The PDK used here is IHP SG13G2 with a modified .lib file: the timing, capacitance and power values were changed, while the .lef, .gds and wire RC files are unchanged. All results below are for the modified .lib, and differ from what the original PDK gives.

### src/rtl/pipelined_shifter_if.sv
// Bus interface for pipelined_shifter: operand/result handshake plus flush.
//
// Handshake: a transfer happens on a rising clk edge when valid && ready are
// both high on that channel. The producer holds valid and payload steady until
// the transfer; ready may be computed combinationally and never waits on
// valid. flush travels with the producer side and squashes in-flight work.
interface pipelined_shifter_if #(
   parameter int WIDTH = 32,
   parameter int TAG_W = 5
);
   localparam int SHAMT_W = $clog2(WIDTH);

   logic               in_valid;
   logic               in_ready;
   logic [WIDTH-1:0]   in_data;
   logic [SHAMT_W-1:0] in_shamt;
   logic [1:0]         in_mode;
   logic [TAG_W-1:0]   in_tag;
   logic               flush;
   logic               out_valid;
   logic               out_ready;
   logic [WIDTH-1:0]   out_data;
   logic [TAG_W-1:0]   out_tag;

   // Producer/consumer side of the shifter.
   modport master (
      output in_valid, in_data, in_shamt, in_mode, in_tag, flush, out_ready,
      input  in_ready, out_valid, out_data, out_tag
   );

   // The shifter itself.
   modport slave (
      input  in_valid, in_data, in_shamt, in_mode, in_tag, flush, out_ready,
      output in_ready, out_valid, out_data, out_tag
   );
endinterface

### src/rtl/pipelined_shifter.sv
// Pipelined barrel shifter: SLL/SRL/SRA/ROR, one binary-weighted stage per
// shift-amount bit, each followed by a register. Latency is log2(WIDTH)
// cycles, throughput one operation per cycle, global stall on backpressure.
module pipelined_shifter #(
   parameter int WIDTH = 32,
   parameter int TAG_W = 5
) (
   input logic                  clk,
   input logic                  rst,
   pipelined_shifter_if.slave   bus
);
   localparam int SHAMT_W = $clog2(WIDTH);
   localparam int N       = SHAMT_W;

   localparam logic [1:0] MODE_SLL = 2'b00;
   localparam logic [1:0] MODE_SRL = 2'b01;
   localparam logic [1:0] MODE_SRA = 2'b10;

   // Stage registers: stage N-1 is the output stage.
   logic               vldQ   [N];
   logic [WIDTH-1:0]   dataQ  [N];
   logic [SHAMT_W-1:0] shamtQ [N];
   logic [1:0]         modeQ  [N];
   logic               signQ  [N];
   logic [TAG_W-1:0]   tagQ   [N];

   // Values presented to each stage before its shift.
   logic               srcVld   [N];
   logic [WIDTH-1:0]   srcData  [N];
   logic [SHAMT_W-1:0] srcShamt [N];
   logic [1:0]         srcMode  [N];
   logic               srcSign  [N];
   logic [TAG_W-1:0]   srcTag   [N];
   logic [WIDTH-1:0]   shifted  [N];

   logic adv;
   logic inReady;

   // One fixed-distance shift; SRA fill comes from the sign captured at
   // accept, so it stays correct however many stages have already shifted.
   function automatic logic [WIDTH-1:0] shiftBy(
      input logic [WIDTH-1:0] d,
      input logic [1:0]       m,
      input logic             s,
      input int               amt
   );
      logic [WIDTH-1:0] res;
      logic [WIDTH-1:0] fill;
      fill = s ? ~({WIDTH{1'b1}} >> amt) : '0;
      case (m)
         MODE_SLL: res = d << amt;
         MODE_SRL: res = d >> amt;
         MODE_SRA: res = (d >> amt) | fill;
         default:  res = (d >> amt) | (d << (WIDTH - amt));
      endcase
      return res;
   endfunction

   // Global stall: the whole pipe moves only when the output slot frees up.
   assign adv     = !vldQ[N-1] || bus.out_ready;
   assign inReady = adv && !bus.flush;

   assign bus.in_ready  = inReady;
   assign bus.out_valid = vldQ[N-1];
   assign bus.out_data  = dataQ[N-1];
   assign bus.out_tag   = tagQ[N-1];

   // Route each stage's source (input port or previous register) and apply
   // that stage's 2^k shift when its shamt bit is set.
   always_comb begin
      srcVld[0]   = bus.in_valid && inReady;
      srcData[0]  = bus.in_data;
      srcShamt[0] = bus.in_shamt;
      srcMode[0]  = bus.in_mode;
      srcSign[0]  = bus.in_data[WIDTH-1];
      srcTag[0]   = bus.in_tag;
      for (int k = 1; k < N; k++) begin
         srcVld[k]   = vldQ[k-1];
         srcData[k]  = dataQ[k-1];
         srcShamt[k] = shamtQ[k-1];
         srcMode[k]  = modeQ[k-1];
         srcSign[k]  = signQ[k-1];
         srcTag[k]   = tagQ[k-1];
      end
      for (int k = 0; k < N; k++) begin
         shifted[k] = srcShamt[k][k] ? shiftBy(srcData[k], srcMode[k], srcSign[k], 1 << k)
                                     : srcData[k];
      end
   end

   // Pipeline registers: flush kills all valid bits even while stalled;
   // payload only moves on advance and may stay stale under a cleared valid.
   always_ff @(posedge clk or posedge rst) begin
      if (rst) begin
         for (int k = 0; k < N; k++) begin
            vldQ[k]   <= 1'b0;
            dataQ[k]  <= '0;
            shamtQ[k] <= '0;
            modeQ[k]  <= '0;
            signQ[k]  <= 1'b0;
            tagQ[k]   <= '0;
         end
      end else begin
         for (int k = 0; k < N; k++) begin
            if (bus.flush) begin
               vldQ[k] <= 1'b0;
            end else if (adv) begin
               vldQ[k] <= srcVld[k];
            end
            if (adv) begin
               dataQ[k]  <= shifted[k];
               shamtQ[k] <= srcShamt[k];
               modeQ[k]  <= srcMode[k];
               signQ[k]  <= srcSign[k];
               tagQ[k]   <= srcTag[k];
            end
         end
      end
   end
endmodule

### src/flat_wrapper.sv
// flat-port wrapper written by rule: the top's interface ports become plain ports
module pipelined_shifter_flat 
#(
   parameter int WIDTH = 32,
   parameter int TAG_W = 5
)
  (clk, rst, bus_in_valid, bus_in_data, bus_in_shamt, bus_in_mode, bus_in_tag, bus_flush, bus_out_ready, bus_in_ready, bus_out_valid, bus_out_data, bus_out_tag);
  pipelined_shifter_if #(.WIDTH(WIDTH), .TAG_W(TAG_W)) bus_i ();
  input logic clk;
  input logic rst;
  input wire logic [$bits(bus_i.in_valid)-1:0] bus_in_valid;
  input wire logic [$bits(bus_i.in_data)-1:0] bus_in_data;
  input wire logic [$bits(bus_i.in_shamt)-1:0] bus_in_shamt;
  input wire logic [$bits(bus_i.in_mode)-1:0] bus_in_mode;
  input wire logic [$bits(bus_i.in_tag)-1:0] bus_in_tag;
  input wire logic [$bits(bus_i.flush)-1:0] bus_flush;
  input wire logic [$bits(bus_i.out_ready)-1:0] bus_out_ready;
  output wire logic [$bits(bus_i.in_ready)-1:0] bus_in_ready;
  output wire logic [$bits(bus_i.out_valid)-1:0] bus_out_valid;
  output wire logic [$bits(bus_i.out_data)-1:0] bus_out_data;
  output wire logic [$bits(bus_i.out_tag)-1:0] bus_out_tag;
  assign bus_i.in_valid = bus_in_valid;
  assign bus_i.in_data = bus_in_data;
  assign bus_i.in_shamt = bus_in_shamt;
  assign bus_i.in_mode = bus_in_mode;
  assign bus_i.in_tag = bus_in_tag;
  assign bus_i.flush = bus_flush;
  assign bus_i.out_ready = bus_out_ready;
  assign bus_in_ready = bus_i.in_ready;
  assign bus_out_valid = bus_i.out_valid;
  assign bus_out_data = bus_i.out_data;
  assign bus_out_tag = bus_i.out_tag;
  pipelined_shifter #(.WIDTH(WIDTH), .TAG_W(TAG_W)) u_core (.clk(clk), .rst(rst), .bus(bus_i));
endmodule
### config.mk
export PLATFORM = ihp-sg13g2
export DESIGN_NAME = pipelined_shifter_flat
export DESIGN_NICKNAME = d
export VERILOG_FILES = /design/src/rtl/pipelined_shifter_if.sv /design/src/rtl/pipelined_shifter.sv /design/src/flat_wrapper.sv
export SDC_FILE = /design/constraint.sdc
export NUM_CORES = 1
export LEC_CHECK = 0
export CAP_MARGIN = 20
export CORE_MARGIN = 24
export CORE_UTILIZATION = 59
export CTS_CLUSTER_SIZE = 7
export DETAILED_ROUTE_END_ITERATION = 10
export DONT_BUFFER_PORTS = 1
export GPL_TIMING_DRIVEN = 0
export LIB_FILES = /design/modified/sg13g2_stdcell_typ_1p20V_25C.lib
export PLACE_DENSITY = 0.82
export SLEW_MARGIN = 10
export SYNTH_ARGS = -nofsm -noshare
export SYNTH_HDL_FRONTEND = slang
export SYNTH_SLANG_ARGS = --single-unit
### constraint.sdc
create_clock -name clk -period 4.7 [get_ports clk]
set_input_delay 0.94 -clock clk [delete_from_list [all_inputs] [get_ports clk]]
set_output_delay 0.94 -clock clk [all_outputs]
set_load 0.01 [all_outputs]
### ihp-sg13g2_excerpts/config.mk
# Some lines of ihp-sg13g2/config.mk
# The design's config.mk overrides what is set with ?=.
export DONT_USE_CELLS += \
sg13g2_lgcp_1 \
sg13g2_sighold \
sg13g2_slgcp_1 \
sg13g2_dfrbp_2
export MIN_ROUTING_LAYER    ?= Metal2
export MAX_ROUTING_LAYER    ?= Metal5
### ihp-sg13g2_excerpts/tech.lef
# Some lines of ihp-sg13g2/lef/sg13g2_tech.lef
LAYER Metal1
  TYPE ROUTING ;
  DIRECTION HORIZONTAL ;
  PITCH 0.42 ;
  WIDTH 0.16 ;
END Metal1
LAYER Metal2
  TYPE ROUTING ;
  DIRECTION VERTICAL ;
  PITCH 0.48 ;
  WIDTH 0.20 ;
END Metal2
LAYER Metal3
  TYPE ROUTING ;
  DIRECTION HORIZONTAL ;
  PITCH 0.42 ;
  WIDTH 0.20 ;
END Metal3
LAYER Metal4
  TYPE ROUTING ;
  DIRECTION VERTICAL ;
  PITCH 0.48 ;
  WIDTH 0.20 ;
END Metal4
LAYER Metal5
  TYPE ROUTING ;
  DIRECTION HORIZONTAL ;
  PITCH 0.42 ;
  WIDTH 0.20 ;
END Metal5
# Some lines of ihp-sg13g2/lef/sg13g2_stdcell.lef
SITE CoreSite
  CLASS CORE ;
  SIZE 0.48 BY 3.78 ;
END CoreSite
### ihp-sg13g2_excerpts/setRC.tcl
# Some lines of ihp-sg13g2/setRC.tcl
# kohm/um and pF/um, for estimates until the routed wires are extracted.
set_layer_rc -layer Metal2 -resistance 2.53519E-03 -capacitance 1.69121E-04
set_layer_rc -layer Metal3 -resistance 1.54329E-03 -capacitance 1.82832E-04
set_layer_rc -layer Metal4 -resistance 6.31424E-04 -capacitance 1.66454E-04
set_layer_rc -layer Metal5 -resistance 6.84051E-04 -capacitance 8.57431E-05
set_wire_rc -signal -resistance 2.07259E-03 -capacitance 1.73072E-04
set_wire_rc -clock -resistance 2.48603E-03 -capacitance 1.44812E-04
### ihp-sg13g2_excerpts/modified/cells.lib
/* modified .lib (not the original values) */
/* An excerpt, not the whole library; the values are the modified ones that the flow read. It holds,
   for a selection of cell families, the type with the most total area after synthesis (run 1). Some
   cells of the worst setup path after synthesis (run 1) are included. Some of that path's arcs have
   their delay table, with only the index points near the path's slews and loads. Further tables are
   examples, with their first few index points only. Everything else is left out. */
/* /design/modified/sg13g2_stdcell_typ_1p20V_25C.lib (modified) */
library (sg13g2_stdcell_typ_1p20V_25C) {
  delay_model : table_lookup;
  capacitive_load_unit (1,pf);
  leakage_power_unit : "1pW";
  time_unit : "1ns";
  voltage_unit : "1V";
  input_threshold_pct_fall : 50;
  input_threshold_pct_rise : 50;
  nom_voltage : 1.2;
  output_threshold_pct_fall : 50;
  output_threshold_pct_rise : 50;
  slew_lower_threshold_pct_fall : 20;
  slew_lower_threshold_pct_rise : 20;
  slew_upper_threshold_pct_fall : 80;
  slew_upper_threshold_pct_rise : 80;
  power_lut_template (POWER_7x7ds1) {
    variable_1 : input_transition_time;
    variable_2 : total_output_net_capacitance;
  }
  lu_table_template (TIMING_DELAY_7x7ds1) {
    variable_1 : input_net_transition;
    variable_2 : total_output_net_capacitance;
  }
  power_lut_template (passive_POWER_7x1ds1) {
    variable_1 : input_transition_time;
  }
  cell (sg13g2_a22oi_1) {
    area : 10.8486;
    cell_leakage_power : 230.516;
    pin (Y) {
      direction : "output";
      function : "!((A1*A2)+(B1*B2))";
      timing () {
        related_pin : "A1";
        timing_sense : negative_unate;
        timing_type : combinational;
        cell_rise (TIMING_DELAY_7x7ds1) {
          index_1 ("0.0186, 0.0966, 0.174");
          index_2 ("0.001, 0.0234");
          values ( \
            "0.0675941, 0.231937", \
            "0.102535, 0.27357", \
            "0.123313, 0.308224" \
          );
        }
      }
    }
    pin (A1) {
      direction : "input";
      capacitance : 0.00270014;
    }
    pin (A2) {
      direction : "input";
      capacitance : 0.00269325;
    }
    pin (B1) {
      direction : "input";
      capacitance : 0.00264295;
    }
    pin (B2) {
      direction : "input";
      capacitance : 0.00262339;
    }
  }
  cell (sg13g2_and2_1) {
    area : 9.072;
    cell_leakage_power : 276.596;
    pin (X) {
      direction : "output";
      function : "(A*B)";
      timing () {
        related_pin : "A";
        timing_sense : positive_unate;
        timing_type : combinational;
        cell_rise (TIMING_DELAY_7x7ds1) {
          index_1 ("0.0186, 0.0966, 0.174");
          index_2 ("0.001, 0.0234, 0.039");
          values ( \
            "0.116684, 0.237744, 0.314662", \
            "0.173337, 0.296111, 0.372895", \
            "0.210515, 0.334743, 0.411924" \
          );
        }
      }
    }
    pin (A) {
      direction : "input";
      capacitance : 0.00233916;
    }
    pin (B) {
      direction : "input";
      capacitance : 0.00233323;
    }
  }
  cell (sg13g2_buf_2) {
    area : 9.072;
    pin (X) {
      direction : "output";
      function : "A";
      timing () {
        related_pin : "A";
        timing_sense : positive_unate;
        timing_type : combinational;
        cell_rise (TIMING_DELAY_7x7ds1) {
          index_1 ("0.0186, 0.0966, 0.174");
          index_2 ("0.001, 0.0468");
          values ( \
            "0.109333, 0.246094", \
            "0.182341, 0.32121", \
            "0.229579, 0.371337" \
          );
        }
      }
    }
    pin (A) {
      direction : "input";
      capacitance : 0.00222637;
    }
  }
  cell (sg13g2_buf_8) {
    area : 23.5872;
    cell_leakage_power : 1129.08;
    pin (X) {
      direction : "output";
      function : "A";
      timing () {
        related_pin : "A";
        timing_sense : positive_unate;
        timing_type : combinational;
        cell_rise (TIMING_DELAY_7x7ds1) {
          index_1 ("0.0186, 0.0966");
          index_2 ("0.001, 0.1872");
          values ( \
            "0.108947, 0.250986", \
            "0.182673, 0.327005" \
          );
        }
      }
    }
    pin (A) {
      direction : "input";
      capacitance : 0.00728091;
    }
  }
  cell (sg13g2_dfrbpq_1) {
    area : 48.9888;
    cell_leakage_power : 944.455;
    pin (Q) {
      direction : "output";
      function : "IQ";
      timing () {
        related_pin : "CLK";
        timing_sense : non_unate;
        timing_type : rising_edge;
        cell_rise (TIMING_DELAY_7x7ds1) {
          index_1 ("0.0186, 0.0966");
          index_2 ("0.001, 0.0234, 0.039");
          values ( \
            "0.198516, 0.281376, 0.336387", \
            "0.246231, 0.329822, 0.38498" \
          );
        }
      }
    }
    pin (CLK) {
      direction : "input";
      capacitance : 0.00218805;
      internal_power () {
        rise_power (passive_POWER_7x1ds1) {
          index_1 ("0.0186, 0.0966");
          values ( \
            "0.0210994, 0.0203616" \
          );
        }
      }
    }
    pin (D) {
      direction : "input";
      capacitance : 0.0011215;
    }
    pin (RESET_B) {
      direction : "input";
      capacitance : 0.00401846;
    }
    ff (IQ,IQN) {
      clear : "RESET_B'";
      clocked_on : "CLK";
      next_state : "D";
    }
  }
  cell (sg13g2_inv_1) {
    area : 5.4432;
    cell_leakage_power : 86.3144;
    pin (Y) {
      direction : "output";
      function : "!(A)";
      timing () {
        related_pin : "A";
        timing_sense : negative_unate;
        timing_type : combinational;
        cell_rise (TIMING_DELAY_7x7ds1) {
          index_1 ("0.0186, 0.0966");
          index_2 ("0.001, 0.0234");
          values ( \
            "0.020976, 0.0865948", \
            "0.0406301, 0.129927" \
          );
        }
      }
    }
    pin (A) {
      direction : "input";
      capacitance : 0.00246601;
    }
  }
  cell (sg13g2_mux2_1) {
    area : 18.144;
    cell_leakage_power : 472.971;
    pin (X) {
      direction : "output";
      function : "(!S*A0)+(S*A1)";
      timing () {
        related_pin : "A0";
        timing_sense : positive_unate;
        timing_type : combinational;
        cell_rise (TIMING_DELAY_7x7ds1) {
          index_1 ("0.0186, 0.0966, 0.174");
          index_2 ("0.001, 0.0234");
          values ( \
            "0.110423, 0.209128", \
            "0.16006, 0.25923", \
            "0.193837, 0.294255" \
          );
        }
      }
      internal_power () {
        related_pin : "S";
        rise_power (POWER_7x7ds1) {
          index_1 ("0.0186, 0.0966, 0.174");
          index_2 ("0.001, 0.0234, 0.039");
          values ( \
            "0.0176089, 0.0183473, 0.0184006", \
            "0.0174317, 0.0181327, 0.018246", \
            "0.0173712, 0.0179348, 0.0180543" \
          );
        }
      }
    }
    pin (A0) {
      direction : "input";
      capacitance : 0.00236347;
    }
    pin (A1) {
      direction : "input";
      capacitance : 0.00245192;
    }
    pin (S) {
      direction : "input";
      capacitance : 0.00429276;
    }
  }
  cell (sg13g2_nand2_1) {
    area : 7.2576;
    cell_leakage_power : 155.992;
    pin (Y) {
      direction : "output";
      function : "!(A*B)";
      timing () {
        related_pin : "A";
        timing_sense : negative_unate;
        timing_type : combinational;
        cell_rise (TIMING_DELAY_7x7ds1) {
          index_1 ("0.0186, 0.0966, 0.174");
          index_2 ("0.001, 0.0234, 0.039");
          values ( \
            "0.0324867, 0.12421, 0.186037", \
            "0.062499, 0.185204, 0.249236", \
            "0.0774764, 0.23353, 0.305211" \
          );
        }
      }
    }
    pin (A) {
      direction : "input";
      capacitance : 0.00207787;
    }
    pin (B) {
      direction : "input";
      capacitance : 0.00214425;
    }
  }
  cell (sg13g2_nor2_1) {
    area : 7.2576;
    pin (Y) {
      direction : "output";
      function : "!(A+B)";
      timing () {
        related_pin : "B";
        timing_sense : negative_unate;
        timing_type : combinational;
        cell_fall (TIMING_DELAY_7x7ds1) {
          index_1 ("0.0966, 0.174");
          index_2 ("0.001, 0.0234");
          values ( \
            "0.0479481, 0.132957", \
            "0.0605434, 0.171114" \
          );
        }
      }
    }
    pin (A) {
      direction : "input";
      capacitance : 0.00228051;
    }
    pin (B) {
      direction : "input";
      capacitance : 0.00218929;
    }
  }
  cell (sg13g2_nor2b_1) {
    area : 9.072;
    cell_leakage_power : 255.306;
    pin (Y) {
      direction : "output";
      function : "!(A+!B_N)";
      timing () {
        related_pin : "A";
        timing_sense : negative_unate;
        timing_type : combinational;
        cell_rise (TIMING_DELAY_7x7ds1) {
          index_1 ("0.0186, 0.0966");
          index_2 ("0.001, 0.0234");
          values ( \
            "0.0392074, 0.186578", \
            "0.0646621, 0.22573" \
          );
        }
      }
    }
    pin (A) {
      direction : "input";
      capacitance : 0.00219261;
    }
    pin (B_N) {
      direction : "input";
      capacitance : 0.00169945;
    }
  }
  cell (sg13g2_o21ai_1) {
    area : 9.072;
    cell_leakage_power : 245.682;
    pin (Y) {
      direction : "output";
      function : "!((A1+A2)*B1)";
      timing () {
        related_pin : "A1";
        timing_sense : negative_unate;
        timing_type : combinational;
        cell_rise (TIMING_DELAY_7x7ds1) {
          index_1 ("0.0186, 0.0966");
          index_2 ("0.001, 0.0234");
          values ( \
            "0.0909044, 0.304133", \
            "0.129674, 0.348204" \
          );
        }
      }
      internal_power () {
        related_pin : "B1";
        rise_power (POWER_7x7ds1) {
          index_1 ("0.0186, 0.0966, 0.174");
          index_2 ("0.001, 0.0234, 0.039");
          values ( \
            "0.00267552, 0.00348686, 0.00347482", \
            "0.00243322, 0.00311398, 0.00317555", \
            "0.00266747, 0.00288545, 0.00310087" \
          );
        }
      }
    }
    pin (A1) {
      direction : "input";
      capacitance : 0.00350641;
    }
    pin (A2) {
      direction : "input";
      capacitance : 0.00347422;
    }
    pin (B1) {
      direction : "input";
      capacitance : 0.00333802;
    }
  }
  cell (sg13g2_or2_1) {
    area : 9.072;
    cell_leakage_power : 237.833;
    pin (X) {
      direction : "output";
      function : "(A+B)";
      timing () {
        related_pin : "A";
        timing_sense : positive_unate;
        timing_type : combinational;
        cell_rise (TIMING_DELAY_7x7ds1) {
          index_1 ("0.0186, 0.0966");
          index_2 ("0.001, 0.0234");
          values ( \
            "0.0997691, 0.216544", \
            "0.165549, 0.28325" \
          );
        }
      }
    }
    pin (A) {
      direction : "input";
      capacitance : 0.00199969;
    }
    pin (B) {
      direction : "input";
      capacitance : 0.00186067;
    }
  }
  cell (sg13g2_xnor2_1) {
    area : 14.5152;
    cell_leakage_power : 301.889;
    pin (Y) {
      direction : "output";
      function : "!(A^B)";
      timing () {
        related_pin : "A";
        timing_sense : non_unate;
        timing_type : combinational;
        cell_rise (TIMING_DELAY_7x7ds1) {
          index_1 ("0.0186, 0.0966");
          index_2 ("0.001, 0.0234, 0.039");
          values ( \
            "0.0636434, 0.218106, 0.323326", \
            "0.0958672, 0.255742, 0.361388" \
          );
        }
      }
    }
    pin (A) {
      direction : "input";
      capacitance : 0.00505961;
    }
    pin (B) {
      direction : "input";
      capacitance : 0.00457948;
    }
  }
}
(results with the modified .lib)
[After elaboration in Yosys (flattened, before gate mapping)]
Index checks and enable logic that the tools add are counted.
Word-level totals
  register bits: 222
  output and inout bits: 39
  word-level logic and storage cells: 83
Cells by class
  eq/ne operators: 10
  mux-type cells: 25
  bitwise gates (word level): 10
  reduce and logical (&&, ||, !) cells: 11
Operators by type and width (count)
  $pmux 32 s3: 5
  $mux 32: 10
  $or 16x32->32: 2
  $or 24x32->32: 2
  $or 28x32->32: 2
  $or 30x32->32: 2
  $or 31x32->32: 2
  $eq 2x1->1 const B: 5
  $eq 2x2->1 const B: 5
  $logic_not 2->1: 5
  $mux 1: 10
  $logic_and 1x1->1: 2
  $logic_not 1->1: 2
  $reduce_bool 2->1: 1
  $logic_or 1x1->1: 1

[Logic depth before layout (Yosys ltp)]
Gate-level depths: netlist (run 1).
  depth after elaboration: 6
  depth in mapped cells: 7
  depth with buffers taken out: 4

[Least setup slack after synthesis (run 1)]
No wires, ideal clock.
  path kind: input-to-output
  from: in bus_out_ready
  to: out bus_in_ready
  arrival time: 1.719 ns
  setup slack: 2.041 ns
  stages on the path: 5
  buffers on the path: 3
  cells stage by stage: nor2b_1 -> buf_8 -> buf_8 -> buf_2 -> nor2_1
Between the ends
  word-level cells in the longest chain between the ends: 2
Ends and longest elaborated chain
  start: declaration: line flat_wrapper.sv:17  | input wire logic [$bits(bus_i.out_ready)-1:0] bus_out_ready;
  $logic_or 1x1->1: line pipelined_shifter.sv:60  | assign adv = !vldQ[N-1] || bus.out_ready;
  $logic_and 1x1->1: line pipelined_shifter.sv:61  | assign inReady = adv && !bus.flush;
  end: declaration: line flat_wrapper.sv:18  | output wire logic [$bits(bus_i.in_ready)-1:0] bus_in_ready;
No other way between the ends.

[Worst setup path after layout (run 1)]
  from: reg u_core.vldQ, in the netlist u_core.bus.out_valid
  to: out bus_in_ready
Between the ends
  word-level cells in the longest chain between the ends: 3
Ends and longest elaborated chain
  start: declaration: line pipelined_shifter.sv:20  | logic vldQ [N];
  start signal: indexed assignment: line pipelined_shifter.sv:108  | vldQ[k] <= srcVld[k];
  $logic_not 1->1: line pipelined_shifter.sv:60
  $logic_or 1x1->1: line pipelined_shifter.sv:60
  $logic_and 1x1->1: line pipelined_shifter.sv:61
No other way between the ends.

[Use of the excerpt's cells after synthesis (run 1)]
Cells by type
  dfrbpq_1: count 212, total area 10385.6 um^2
  mux2_1: count 143, total area 2594.6 um^2
  o21ai_1: count 248, total area 2249.9 um^2
  nand2_1: count 173, total area 1255.6 um^2
  nor2b_1: count 83, total area 753.0 um^2
  buf_8: count 27, total area 636.9 um^2
  a22oi_1: count 58, total area 629.2 um^2
  buf_2: count 40, total area 362.9 um^2
  nor2_1: count 9, total area 65.3 um^2
  and2_1: count 3, total area 27.2 um^2
  inv_1: count 4, total area 21.8 um^2
  or2_1: count 2, total area 18.1 um^2
  xnor2_1: count 1, total area 14.5 um^2
  other types (14): count 175, total area 1847.1 um^2
  all cells: count 1178, total area 20861.6 um^2

[Cell delays on the worst setup path before layout (run 1)]
No wires, ideal clock.
Start of the path
  path kind: input-to-output
  arrival at the input port: 0.9400 ns
Arcs
  nor2b_1: pins A to Y, edge in and out fall to rise, input slew 0.0000 ns, output load 0.0074 pF, arc delay 0.0743 ns
  buf_8: pins A to X, edge in and out rise to rise, input slew 0.0885 ns, output load 0.0316 pF, arc delay 0.1988 ns
  buf_8: pins A to X, edge in and out rise to rise, input slew 0.0628 ns, output load 0.0224 pF, arc delay 0.1672 ns
  buf_2: pins A to X, edge in and out rise to rise, input slew 0.0520 ns, output load 0.0339 pF, arc delay 0.2394 ns
  nor2_1: pins B to Y, edge in and out rise to fall, input slew 0.1550 ns, output load 0.0100 pF, arc delay 0.0994 ns
At the end point
  arrival time: 1.7190 ns
  data required time: 3.7600 ns
  setup slack: 2.0410 ns

(results with the modified .lib)
==> impl_results.md, run 1 <==
* Power consumption at around 0.0076 W
* Antenna Violating Nets Remaining at 0
* CP Class: flop to output pin
* Max-fanout violation count at 0
* Post-Syn Nets at 1227
* Rows at 49
* Actual slew at the worst max-slew pin at 0.652 ns
* Placed wire-length estimate at 35800 um
* R2r setup slk at 1.08 ns
* CP required at 3.76 ns
* Final wirelength at 45200 um
* Routed wl Metal3 at 19200 um
* Status: complete, no violations
* FILL cells at roughly 1600
* Setup TNS at 0 ns
* Full die area at 55700 sq um
* CTS buffer count at 40
* Global placement routability congestion at approximately 0.51
* Final worst-path cycle share at 82.5%
* CORE AREA at 34800 sq um
* RSZ-0062 raised after global routing: no
* Initial antenna violation count at 0
* Wire per inst at 33.6 um
* Netlist Area Pre-Place at around 21000 sq um
* Resized cells post-CTS at 0
* Power Density at 323 nW/um^2
* Sw frac at 10.9%
* Clock Skews at about 0.013 ns
* Metal2 WL at between 20000 and 25000 um
* Hold Crit Class: flop to flop
* Power share of the clock group at 24.1%
* Final hold vios at 0
* Max Buffers Root-to-Sink at 3
* Worst-path clk slew at 0.05 ns
* Layout area overhead at 12.4%
* Seq/Total Area, Yosys at between 40% and 50%
* Die X at 236 um
* Share of cells above drive strength 1 at 10.4%
* Multi-input logic area at 8760 sq um
* Arr. time, crit path at 2.94 ns
* Die Y at 236 um
* Final setup fails at 0
* Max Clock Freq at between 0.2 and 0.3 GHz
* Initial DRC count at 817
* Max_slew headroom at 74.0%
* NumNets Final at 1396
* FF-to-FF Start: u_core.bus.out_valid
* Vias in the first global route at 9309
* H-Tree Depth at 3
* Logic gate share of total power at just under 8%
* Max cap viols at 0
* Skew-Pair Late Insertion Delay at 0.64 ns
* Initial Utilization at 60.0%
* Critical hold path startpoint: u_core.srcVld[0]
* Hold buffers post-CTS at 0
* Worst setup path start: u_core.bus.out_valid
* Antenna Cells at 0
* Critical Path Start Type: flop
* Internal Power at 0.00675 W
* Cell count after synthesis at 1178
* Top Layer Used: Metal5
* Synthesized area per cell at between 15 and 20 sq um
* Synth warn at 1
* Critical Path Sink Type: output pin
* Max Slew Vio Count at 0
* Leakage at 1910 nW
* Vias/cell at 7.13
* Crit path time final at 3.88 ns
* Metal4 WL at 3870 um
* Tot GR Track Use at 10.7%
* Seq pwr share at 68.0%
* Ports at 88
* Max VDD drop at 4.42 mV
* Synthesis-stage register bit count at 212
* NetSw at 0.000824 W
* Root buf cell: buf_8
* Final global-route overflow total at 0
* TritonCTS clock tree: built
* First-pass DRT Iterations at 5
* Largest net degree at the start of global routing at 11
* TAP cells at 0
* Reg area at 10400 sq um
* Port bufs at 0
* Sink Count at 212
* First-pass GRT wire length at 68100 um
* Drt drc at 0
* DR vias at 9600
* Distinct cells, synth at 27
* Max Fanout on Critical Path at 8
* Postcts setup bufs at 0
==> placed cells by master, fill, tap and decap left out <==
cell,instances
o21ai_1,248
dfrbpq_1,212
buf_1,187
nand2_1,173
mux2_1,143
nor2b_1,83
a22oi_1,58
buf_2,40
buf_8,36
buf_16,36
a21oi_1,23
a21o_1,23
nand2b_1,19
nand3_1,16
nor2b_2,16
nor2_1,9
buf_4,5
mux2_2,4
inv_1,4
and2_1,3
or2_1,2
or2_2,1
inv_2,1
nand3b_1,1
and3_1,1
xnor2_1,1
or3_1,1
inv_4,1
==> cells by family after synthesis <==
| group | after synthesis | synth area share (%) |
|---|---|---|
| xor+xnor | 1 | 0.0696 |
| compound gates | 352 | 16.2 |
| buf+inv | 141 | 8.24 |
| simple gates | 325 | 12.9 |
| flops | 212 | 49.8 |
| mux | 147 | 12.8 |
==> Yosys cell counts <==
cell,number,area [sq um]
nand3b_1,1,12.7
xnor2_1,1,14.5
buf_2,40,363
a22oi_1,58,629
buf_8,27,637
or2_2,1,10.9
or2_1,2,18.1
nand2_1,173,1260
nand3_1,16,145
nor2b_2,16,203
buf_1,60,435
mux2_1,143,2590
and2_1,3,27.2
or3_1,1,12.7
dfrbpq_1,212,10400
o21ai_1,248,2250
mux2_2,4,79.8
buf_16,4,181
a21o_1,23,292
nor2b_1,83,753
inv_2,1,7.26
nor2_1,9,65.3
and3_1,1,12.7
buf_4,5,72.6
nand2b_1,19,172
a21oi_1,23,209
inv_1,4,21.8
==> critical path, cell delays in order (launching register included) <==
cell and delay, ns:
dfrbpq_1 0.29, nor2b_1 0.18, buf_8 0.20, buf_8 0.16, buf_1 0.29, buf_2 0.35
buf_1 0.61, nor2_1 0.21
==> sequential cells by signal, summed over array words and instances, names as in the netlist <==
| name | flops |
|---|---|
| u_core.srcVld | 4 |
| u_core.bus.out_tag | 5 |
| u_core.dataQ | 128 |
| u_core.modeQ | 8 |
| u_core.shamtQ | 10 |
| u_core.signQ | 4 |
| u_core.bus.out_valid | 1 |
| u_core.srcTag | 20 |
| u_core.bus.out_data | 32 |
==> stage by stage <==
| step | util [%] | setup slack (ns) | std cells | area [sq um] | hold WS, ns |
|---|---|---|---|---|---|
| after CTS | 67.4 | 0.726 | 1345 | 23400 | 0.357 |
| after global routing | 67.5 | 0.557 | 1347 | 23500 | 0.377 |
| after floorplan | - | 0.460 | 1178 | 20900 | 0.331 |
| after global placement | 60.0 | -0.868 | 1178 | 20900 | 0.345 |
| after detailed placement | 62.6 | 0.429 | 1303 | 21800 | 0.346 |
| final | 67.5 | 0.823 | 1347 | 23500 | 0.368 |
==> power groups by stage <==
stage                     clock network, W  logic (W)  registers, W
final                              0.00182   0.000598       0.00515
after global routing               0.00189   0.000639       0.00517
after CTS                          0.00182   0.000595       0.00515
after detailed placement                 0   0.000593       0.00521
after global placement                   0   0.000552       0.00527
after floorplan                          0   0.000497       0.00519
==> final cells by class <==
type / instances / area share, %
clock buffers: 41 / 7.09
flip-flops and latches: 212 / 44.3
plain buffers: 136 / 7.20
clock inverters: 1 / 0.0464
inverters: 5 / 0.124
multi-input cells: 825 / 37.3
repair buffers: 127 / 3.93
==> path summary, 6_finish.rpt <==
| kind | end | depth (start not counted) |
|---|---|---|
| min in group asynchronous | u_core.dataQ[71] | 3 |
| max | bus_in_ready | 7 |
| max in group asynchronous | u_core.bus.out_tag[3] | 6 |
| min reg2reg | u_core.bus.out_valid | 2 |
| min | u_core.bus.out_valid | 2 |
| max reg2reg | u_core.srcTag[7] | 8 |
==> layer usage <==
metal	vias to the layer above	global-route usage [%]
Metal1	4598	-
Metal2	4468	26.8
Metal3	519	16.0
Metal4	15	1.14
Metal5	-	0
(Power assumes the default switching activity.)
==> run 2: changes to the inputs <==
--- a/config.mk
+++ b/config.mk
@@ -7,13 +7,13 @@
 export LEC_CHECK = 0
 export CAP_MARGIN = 20
 export CORE_MARGIN = 24
-export CORE_UTILIZATION = 59
+export CORE_UTILIZATION = 57
 export CTS_CLUSTER_SIZE = 7
 export DETAILED_ROUTE_END_ITERATION = 10
 export DONT_BUFFER_PORTS = 1
 export GPL_TIMING_DRIVEN = 0
 export LIB_FILES = /design/modified/sg13g2_stdcell_typ_1p20V_25C.lib
-export PLACE_DENSITY = 0.82
+export PLACE_DENSITY = 0.83
 export SLEW_MARGIN = 10
 export SYNTH_ARGS = -nofsm -noshare
 export SYNTH_HDL_FRONTEND = slang
==> constraint.sdc (replaced) <==
create_clock -name clk -period 3.4 [get_ports clk]
set_input_delay 0.68 -clock clk [delete_from_list [all_inputs] [get_ports clk]]
set_output_delay 0.68 -clock clk [all_outputs]
set_load 0.01 [all_outputs]
(results with the modified .lib)
==> impl_results.md, run 2 (synthesis results as in run 1) <==
* Actual slew at the worst max-slew pin at 0.534 ns (was 0.652 ns)
* Most frequent cells in the layout: o21ai_1, dfrbpq_1, buf_1, nand2_1, mux2_1 (unchanged)
* Share of cells above drive strength 1 at 10.9% (was 10.4%)
* Slowest stage delay, CP at 0.48 ns (was 0.61 ns)
* Crit-path slowest cell: buf_1 (unchanged)
* Antenna Cells at 0 (unchanged)
* Global placement routability congestion at 0.506 (was 0.513)
* Critical Path Sink Type: flop (was output pin)
* Root buf cell: buf_8 (unchanged)
* Postcts setup bufs at 0 (unchanged)
* Hold Crit Class: primary input to flop (was flop to flop)
* Final setup fails at 0 (unchanged)
* TritonCTS clock tree: built (unchanged)
* Power Density at 446 nW/um^2 (was 323 nW/um^2)
* Worst setup path start: u_core.bus.out_valid (unchanged)
* Rows at 49 (unchanged)
* Layout area overhead at 12.6% (was 12.4%)
* Final worst-path cycle share at 93.4%
* Port bufs at 0 (unchanged)
* Sink Count at 212 (unchanged)
* Wire per inst at 33.5 um (was 33.6 um)
* NumNets Final at 1397 (was 1396)
* R2R depth at 9 (was 8)
* H-Tree Depth at 3 (unchanged)
* Leakage at 1970 nW (was 1910 nW)
* Crit path cell chain: nor2b_1 -> buf_8 -> buf_1 -> buf_8 -> buf_2 -> buf_2 -> buf_1 -> nand2_1 -> o21ai_1 (was nor2b_1 -> buf_8 -> buf_8 -> buf_1 -> buf_2 -> buf_1 -> nor2_1)
* Max Slew Vio Count at 0 (unchanged)
* DR vias at 9477 (was 9600)
* Initial Utilization at 59.0% (was 60.0%)
* Critical Path Start Type: flop (unchanged)
* CP required at 3.86 ns (was 3.76 ns)
* Placed wire-length estimate at 35200 um (was 35800 um)
* Max Fanout on Critical Path at 8 (unchanged)
* Vias in the first global route at 9507 (was 9309)
* Initial DRC count at 853 (was 817)
* CORE AREA at 35400 sq um (was 34800 sq um)
* Arr. time, crit path at 3.63 ns (was 2.94 ns)
* Worst-path clk slew at 0.05 ns (about the same)
* Hold buffers post-CTS at 0 (unchanged)
* Crit path time final at about 3.2 ns
* CP Class: flop to flop (was flop to output pin)
* Die X at 239 um (was 236 um)
* Largest register by flop count: u_core.dataQ (unchanged)
* Largest net degree at the start of global routing at 11 (unchanged)
* Ports at 88 (unchanged)
* Max cap viols at 0 (unchanged)
* RSZ-0062 raised after global routing: no (unchanged)
* TAP cells at 0 (unchanged)
* First-pass GRT wire length at 68100 um (about the same)
* Max VDD drop at 6.28 mV (was 4.42 mV)
* Drt drc at 0 (unchanged)
* Leading cell type in the layout, fill and taps excluded: o21ai_1 (unchanged)
* Initial antenna violation count at 0 (unchanged)
* Clock Skews at 0.0250 ns (was 0.0133 ns)
* Die Y at 239 um (was 236 um)
* FF-to-FF End: u_core.dataQ[125] (was u_core.srcTag[7])
* Max Buffers Root-to-Sink at 3 (unchanged)
* Power consumption at 0.0105 W (was 0.00757 W)
* CTS buffer count at 40 (unchanged)
* Max FFs per register at 128 (unchanged)
* Full die area at 57300 sq um (was 55700 sq um)
* Skew-Pair Late Insertion Delay at 0.64 ns (about the same)
* Status: complete, no violations (unchanged)
* Tot GR Track Use at 10.2% (was 10.7%)
* Antenna Violating Nets Remaining at 0 (unchanged)
* CP Capture Point: u_core.dataQ[125] (was bus_in_ready)
* FF-to-FF Start: u_core.bus.out_valid (unchanged)
* Final global-route overflow total at 0 (unchanged)
* Max Clock Freq at 0.315 GHz
* Max-fanout violation count at 0 (unchanged)
* Max_slew headroom at 78.7% (was 74.0%)
* Post-layout util at 66.4% (was 67.5%)
* FILL cells at 1660 (was 1559)
* R2r setup slk at 0.22 ns (was 1.08 ns)
* Vias/cell at 7.03 (was 7.13)
* First-pass DRT Iterations at 5 (unchanged)
* Final wirelength at 45200 um (about the same)
* Final hold vios at 0 (unchanged)
run 2: per-layer routing:
metal / vias up / wire (um) / track usage (%)
Metal1: 4581 / - / -
Metal2: 4413 / 21900 / 25.1
Metal3: 475 / 19400 / 15.7
Metal4: 8 / 3820 / 1.35
Metal5: - / 31 / 0
run 2: metrics by stage:
step                hold slack [ns]  setup slack (ns)  cells  area (sq um)  setup TNS [ns]
finish                        0.219             0.223   1348         23500               0
global route                  0.164            0.0644   1348         23500               0
CTS                           0.182            0.0394   1346         23500               0
detailed placement            0.349            -0.753   1304         21800          -49.92
global placement              0.346             0.219   1178         20900               0
floorplan                     0.331             0.906   1178         20900               0
run 2: timing repair:
| action | in CTS | in global routing |
|---|---|---|
| gates resized for setup | 5 | 3 |
| pin swaps | 0 | 0 |
| endpoints found under the setup margin | 73 | 9 |
run 2: worst min path at each step:
stage | slack (ns) | cells past startpoint | end | start
3_5_place_dp | 0.35 | 2 | u_core.bus.out_valid | u_core.srcVld[0]
2_1_floorplan | 0.33 | 2 | u_core.bus.out_valid | u_core.srcVld[0]
5_1_grt | 0.16 | 1 | u_core.shamtQ[22] | bus_in_shamt[2]
4_1_cts | 0.18 | 2 | u_core.srcVld[3] | bus_in_valid
3_3_place_gp | 0.35 | 2 | u_core.bus.out_valid | u_core.srcVld[0]
6_report | 0.22 | 1 | u_core.signQ[4] | bus_in_data[31]
run 2: area by class of cell:
type / count / area (sq um) / area share (%)
Clock inverter: 1 / 10.9 / 0.0463
Inverter: 5 / 30.8 / 0.131
Sequential cell: 212 / 10400 / 44.2
Clock buffer: 41 / 1660 / 7.08
Buffer: 136 / 1700 / 7.25
Timing Repair Buffer: 128 / 945 / 4.02
Multi-Input combinational cell: 825 / 8760 / 37.3
run 2: critical path: cells and delay by family, from the launching register on:
kind | cells | cell delay [ns]
flip-flops | 1 | 0.29
AND/OR/NAND/NOR | 2 | 0.39
AO/OA/AOI/OAI | 1 | 0.10
buffers and inverters | 6 | 2.24
run 2: power by group:
| group | switching [W] | total [W] | internal [W] |
|---|---|---|---|
| combinational | 0.000287 | 0.000831 | 0.000544 |
| clock | 0.000673 | 0.00252 | 0.00184 |
| sequential | 0.000179 | 0.00712 | 0.00694 |
| total | 0.00114 | 0.0105 | 0.00933 |
==> run 3: changes to the inputs <==
--- a/config.mk
+++ b/config.mk
@@ -7,13 +7,14 @@
 export LEC_CHECK = 0
 export CAP_MARGIN = 20
 export CORE_MARGIN = 24
-export CORE_UTILIZATION = 57
+export CORE_UTILIZATION = 58
+export CTS_BUF_LIST = sg13g2_buf_4 sg13g2_buf_8
 export CTS_CLUSTER_SIZE = 7
 export DETAILED_ROUTE_END_ITERATION = 10
 export DONT_BUFFER_PORTS = 1
 export GPL_TIMING_DRIVEN = 0
 export LIB_FILES = /design/modified/sg13g2_stdcell_typ_1p20V_25C.lib
-export PLACE_DENSITY = 0.83
+export PLACE_DENSITY = 0.8
 export SLEW_MARGIN = 10
 export SYNTH_ARGS = -nofsm -noshare
 export SYNTH_HDL_FRONTEND = slang
==> constraint.sdc (replaced) <==
create_clock -name clk -period 2.9 [get_ports clk]
set_input_delay 0.58 -clock clk [delete_from_list [all_inputs] [get_ports clk]]
set_output_delay 0.58 -clock clk [all_outputs]
set_load 0.01 [all_outputs]
(results with the modified .lib)
==> impl_results.md, run 3 (synthesis results as in run 1) <==
* Status: complete, no violations (unchanged)
* Max Slew Vio Count at 0 (unchanged)
* Most frequent cells in the layout: o21ai_1, dfrbpq_1, nand2_1, buf_1, mux2_1 (was o21ai_1, dfrbpq_1, buf_1, nand2_1, mux2_1)
* Setup TNS at 0 ns (unchanged)
* Max_slew headroom at 79.9% (was 78.7%)
* Hold Crit Class: primary input to flop (unchanged)
* Skew-Pair Late Insertion Delay at 0.60 ns (was 0.64 ns)
* H-Tree Depth at 3 (unchanged)
* Arr. time, crit path at 2.13 ns (was 3.63 ns)
* Max Clock Freq at 0.369 GHz
* Full die area at 56500 sq um (was 57300 sq um)
* Hold Crit Depth at 2 (was 1)
* RSZ-0062 raised after global routing: no (unchanged)
* Global placement routability congestion at 0.510 (was 0.506)
* Max FFs per register at 128 (unchanged)
* Largest register by flop count: u_core.dataQ (unchanged)
* Final hold vios at 0 (unchanged)
* Placed wire-length estimate at 35400 um (was 35200 um)
* CP Class: flop to output pin (was flop to flop)
* DR vias at 9399 (was 9477)
* Max-fanout violation count at 0 (unchanged)
* Vias/cell at 6.97 (was 7.03)
* CP required at 2.32 ns (was 3.86 ns)
* Sink Count at 212 (unchanged)
* Leading cell type in the layout, fill and taps excluded: o21ai_1 (unchanged)
* Root buf cell: buf_8 (unchanged)
* CTS buffer count at 40 (unchanged)
* Max VDD drop at 7.36 mV (was 6.28 mV)
* Postcts setup bufs at 0 (unchanged)
* Initial Utilization at 59.4% (was 59.0%)
* Metal2 WL at 21500 um (was 21900 um)
* Worst-path clk slew at 0.06 ns (was 0.05 ns)
* Max Fanout on Critical Path at 8 (unchanged)
* Share of cells above drive strength 1 at 11.9% (was 10.9%)
* FILL cells at 1660 (unchanged)
* Final setup fails at 0 (unchanged)
* Rows at 49 (unchanged)
* Die X at 238 um (was 239 um)
* Post-layout util at 65.2% (was 66.4%)
* Final global-route overflow total at 0 (unchanged)
* TritonCTS clock tree: built (unchanged)
* Max cap viols at 0 (unchanged)
* Critical Path Sink Type: output pin (was flop)
* Max Buffers Root-to-Sink at 3 (unchanged)
* First-pass GRT wire length at 66900 um (was 68100 um)
* Final worst-path cycle share at 93.3%
* Ports at 88 (unchanged)
* R2R depth at 9 (unchanged)
* Routed wl Metal3 at 19300 um (was 19400 um)
* Wire per inst at 32.9 um (was 33.5 um)
* Actual slew at the worst max-slew pin at 0.504 ns (was 0.534 ns)
* Critical Path Start Type: flop (unchanged)
* Drt drc at 0 (unchanged)
* Vias in the first global route at 9240 (was 9507)
* Final wirelength at 44400 um (was 45200 um)
* Port bufs at 0 (unchanged)
* Initial DRC count at 766 (was 853)
* Antenna Cells at 0 (unchanged)
* Antenna Violating Nets Remaining at 0 (unchanged)
* Tot GR Track Use at 10.1% (was 10.2%)
* Initial antenna violation count at 0 (unchanged)
* NumNets Final at 1397 (unchanged)
* Largest net degree at the start of global routing at 11 (unchanged)
* First-pass DRT Iterations at 5 (unchanged)
* Die Y at 238 um (was 239 um)
* TAP cells at 0 (unchanged)
* Crit path time final at 2.71 ns
* CORE AREA at 35100 sq um (was 35400 sq um)
* Leakage at 2000 nW (was 1970 nW)
* Layout area overhead at 9.66% (was 12.6%)
* Clock Skews at 0.0208 ns (was 0.0250 ns)
* Metal4 WL at 3590 um (was 3820 um)
* Power Density at 489 nW/um^2 (was 446 nW/um^2)
## run 3: cell types whose count changed in the layout (fill, tap and decap cells not counted)
| cell | before | now |
|---|---|---|
| buf_8 | 37 | 71 |
| buf_16 | 36 | 4 |
| buf_1 | 182 | 170 |
| nor2b_2 | 16 | 17 |
| buf_4 | 6 | 10 |
| buf_2 | 44 | 50 |
| nor2b_1 | 83 | 82 |
## run 3: metal layers
metal	global-route usage, %	part of all wire (%)	up-vias
Metal5	0	0.054	-
Metal4	0.733	8.1	6
Metal3	15.5	43	440
Metal2	25.2	48	4366
Metal1	-	-	4587
## run 3: worst max-delay path: stages, from the launching register on
cell      delay, ns
dfrbpq_1       0.30
nor2b_2        0.17
buf_8          0.17
buf_8          0.15
buf_4          0.22
buf_8          0.21
buf_8          0.21
nor2_1         0.10
## run 3: metrics by stage
stage / std cells / area (sq um) / setup WS (ns) / hold WS (ns) / power, W
finish: 1348 / 22900 / 0.193 / 0.145 / 0.0112
global route: 1348 / 22900 / 0.0291 / 0.0996 / 0.0114
CTS: 1346 / 22800 / 0.00913 / 0.106 / 0.0112
detailed placement: 1304 / 21800 / -1.22 / 0.351 / 0.00940
global placement: 1178 / 20900 / -0.196 / 0.344 / 0.00938
floorplan: 1178 / 20900 / 0.506 / 0.331 / 0.00917
## run 3: final timing paths
kind                            slack (ns)                 start                    to
worst max-delay path                  0.19  u_core.bus.out_valid          bus_in_ready
worst min-delay path                  0.15          bus_in_valid      u_core.srcVld[3]
worst max register to register        0.21  u_core.bus.out_valid      u_core.dataQ[57]
worst min register to register        0.37      u_core.srcVld[0]  u_core.bus.out_valid
max in group asynchronous             0.45                   rst      u_core.srcVld[2]
min in group asynchronous             0.98                   rst     u_core.dataQ[150]
## run 3: power breakdown
part,total [W],internal [W],switching [W]
Combinational,0.000965,0.000638,0.000327
Sequential,0.00834,0.00813,0.000209
Clock,0.00189,0.00123,0.000660
Total,0.0112,0.00999,0.00120
## run 3: timing repair
item | 4_1_cts | 5_1_grt
hold buffers | 0 | 0
resized for setup | 15 | 14
setup endpoints to repair | 138 | 70
## run 3: area by class of cell
class	count	area (sq um)	area share, %
Clock inverter	1	10.9	0.0476
Multi-Input combinational cell	825	8760	38.3
Inverter	5	30.8	0.135
Clock buffer	41	967	4.23
Timing Repair Buffer	128	1000	4.39
Buffer	136	1720	7.51
Sequential cell	212	10400	45.4
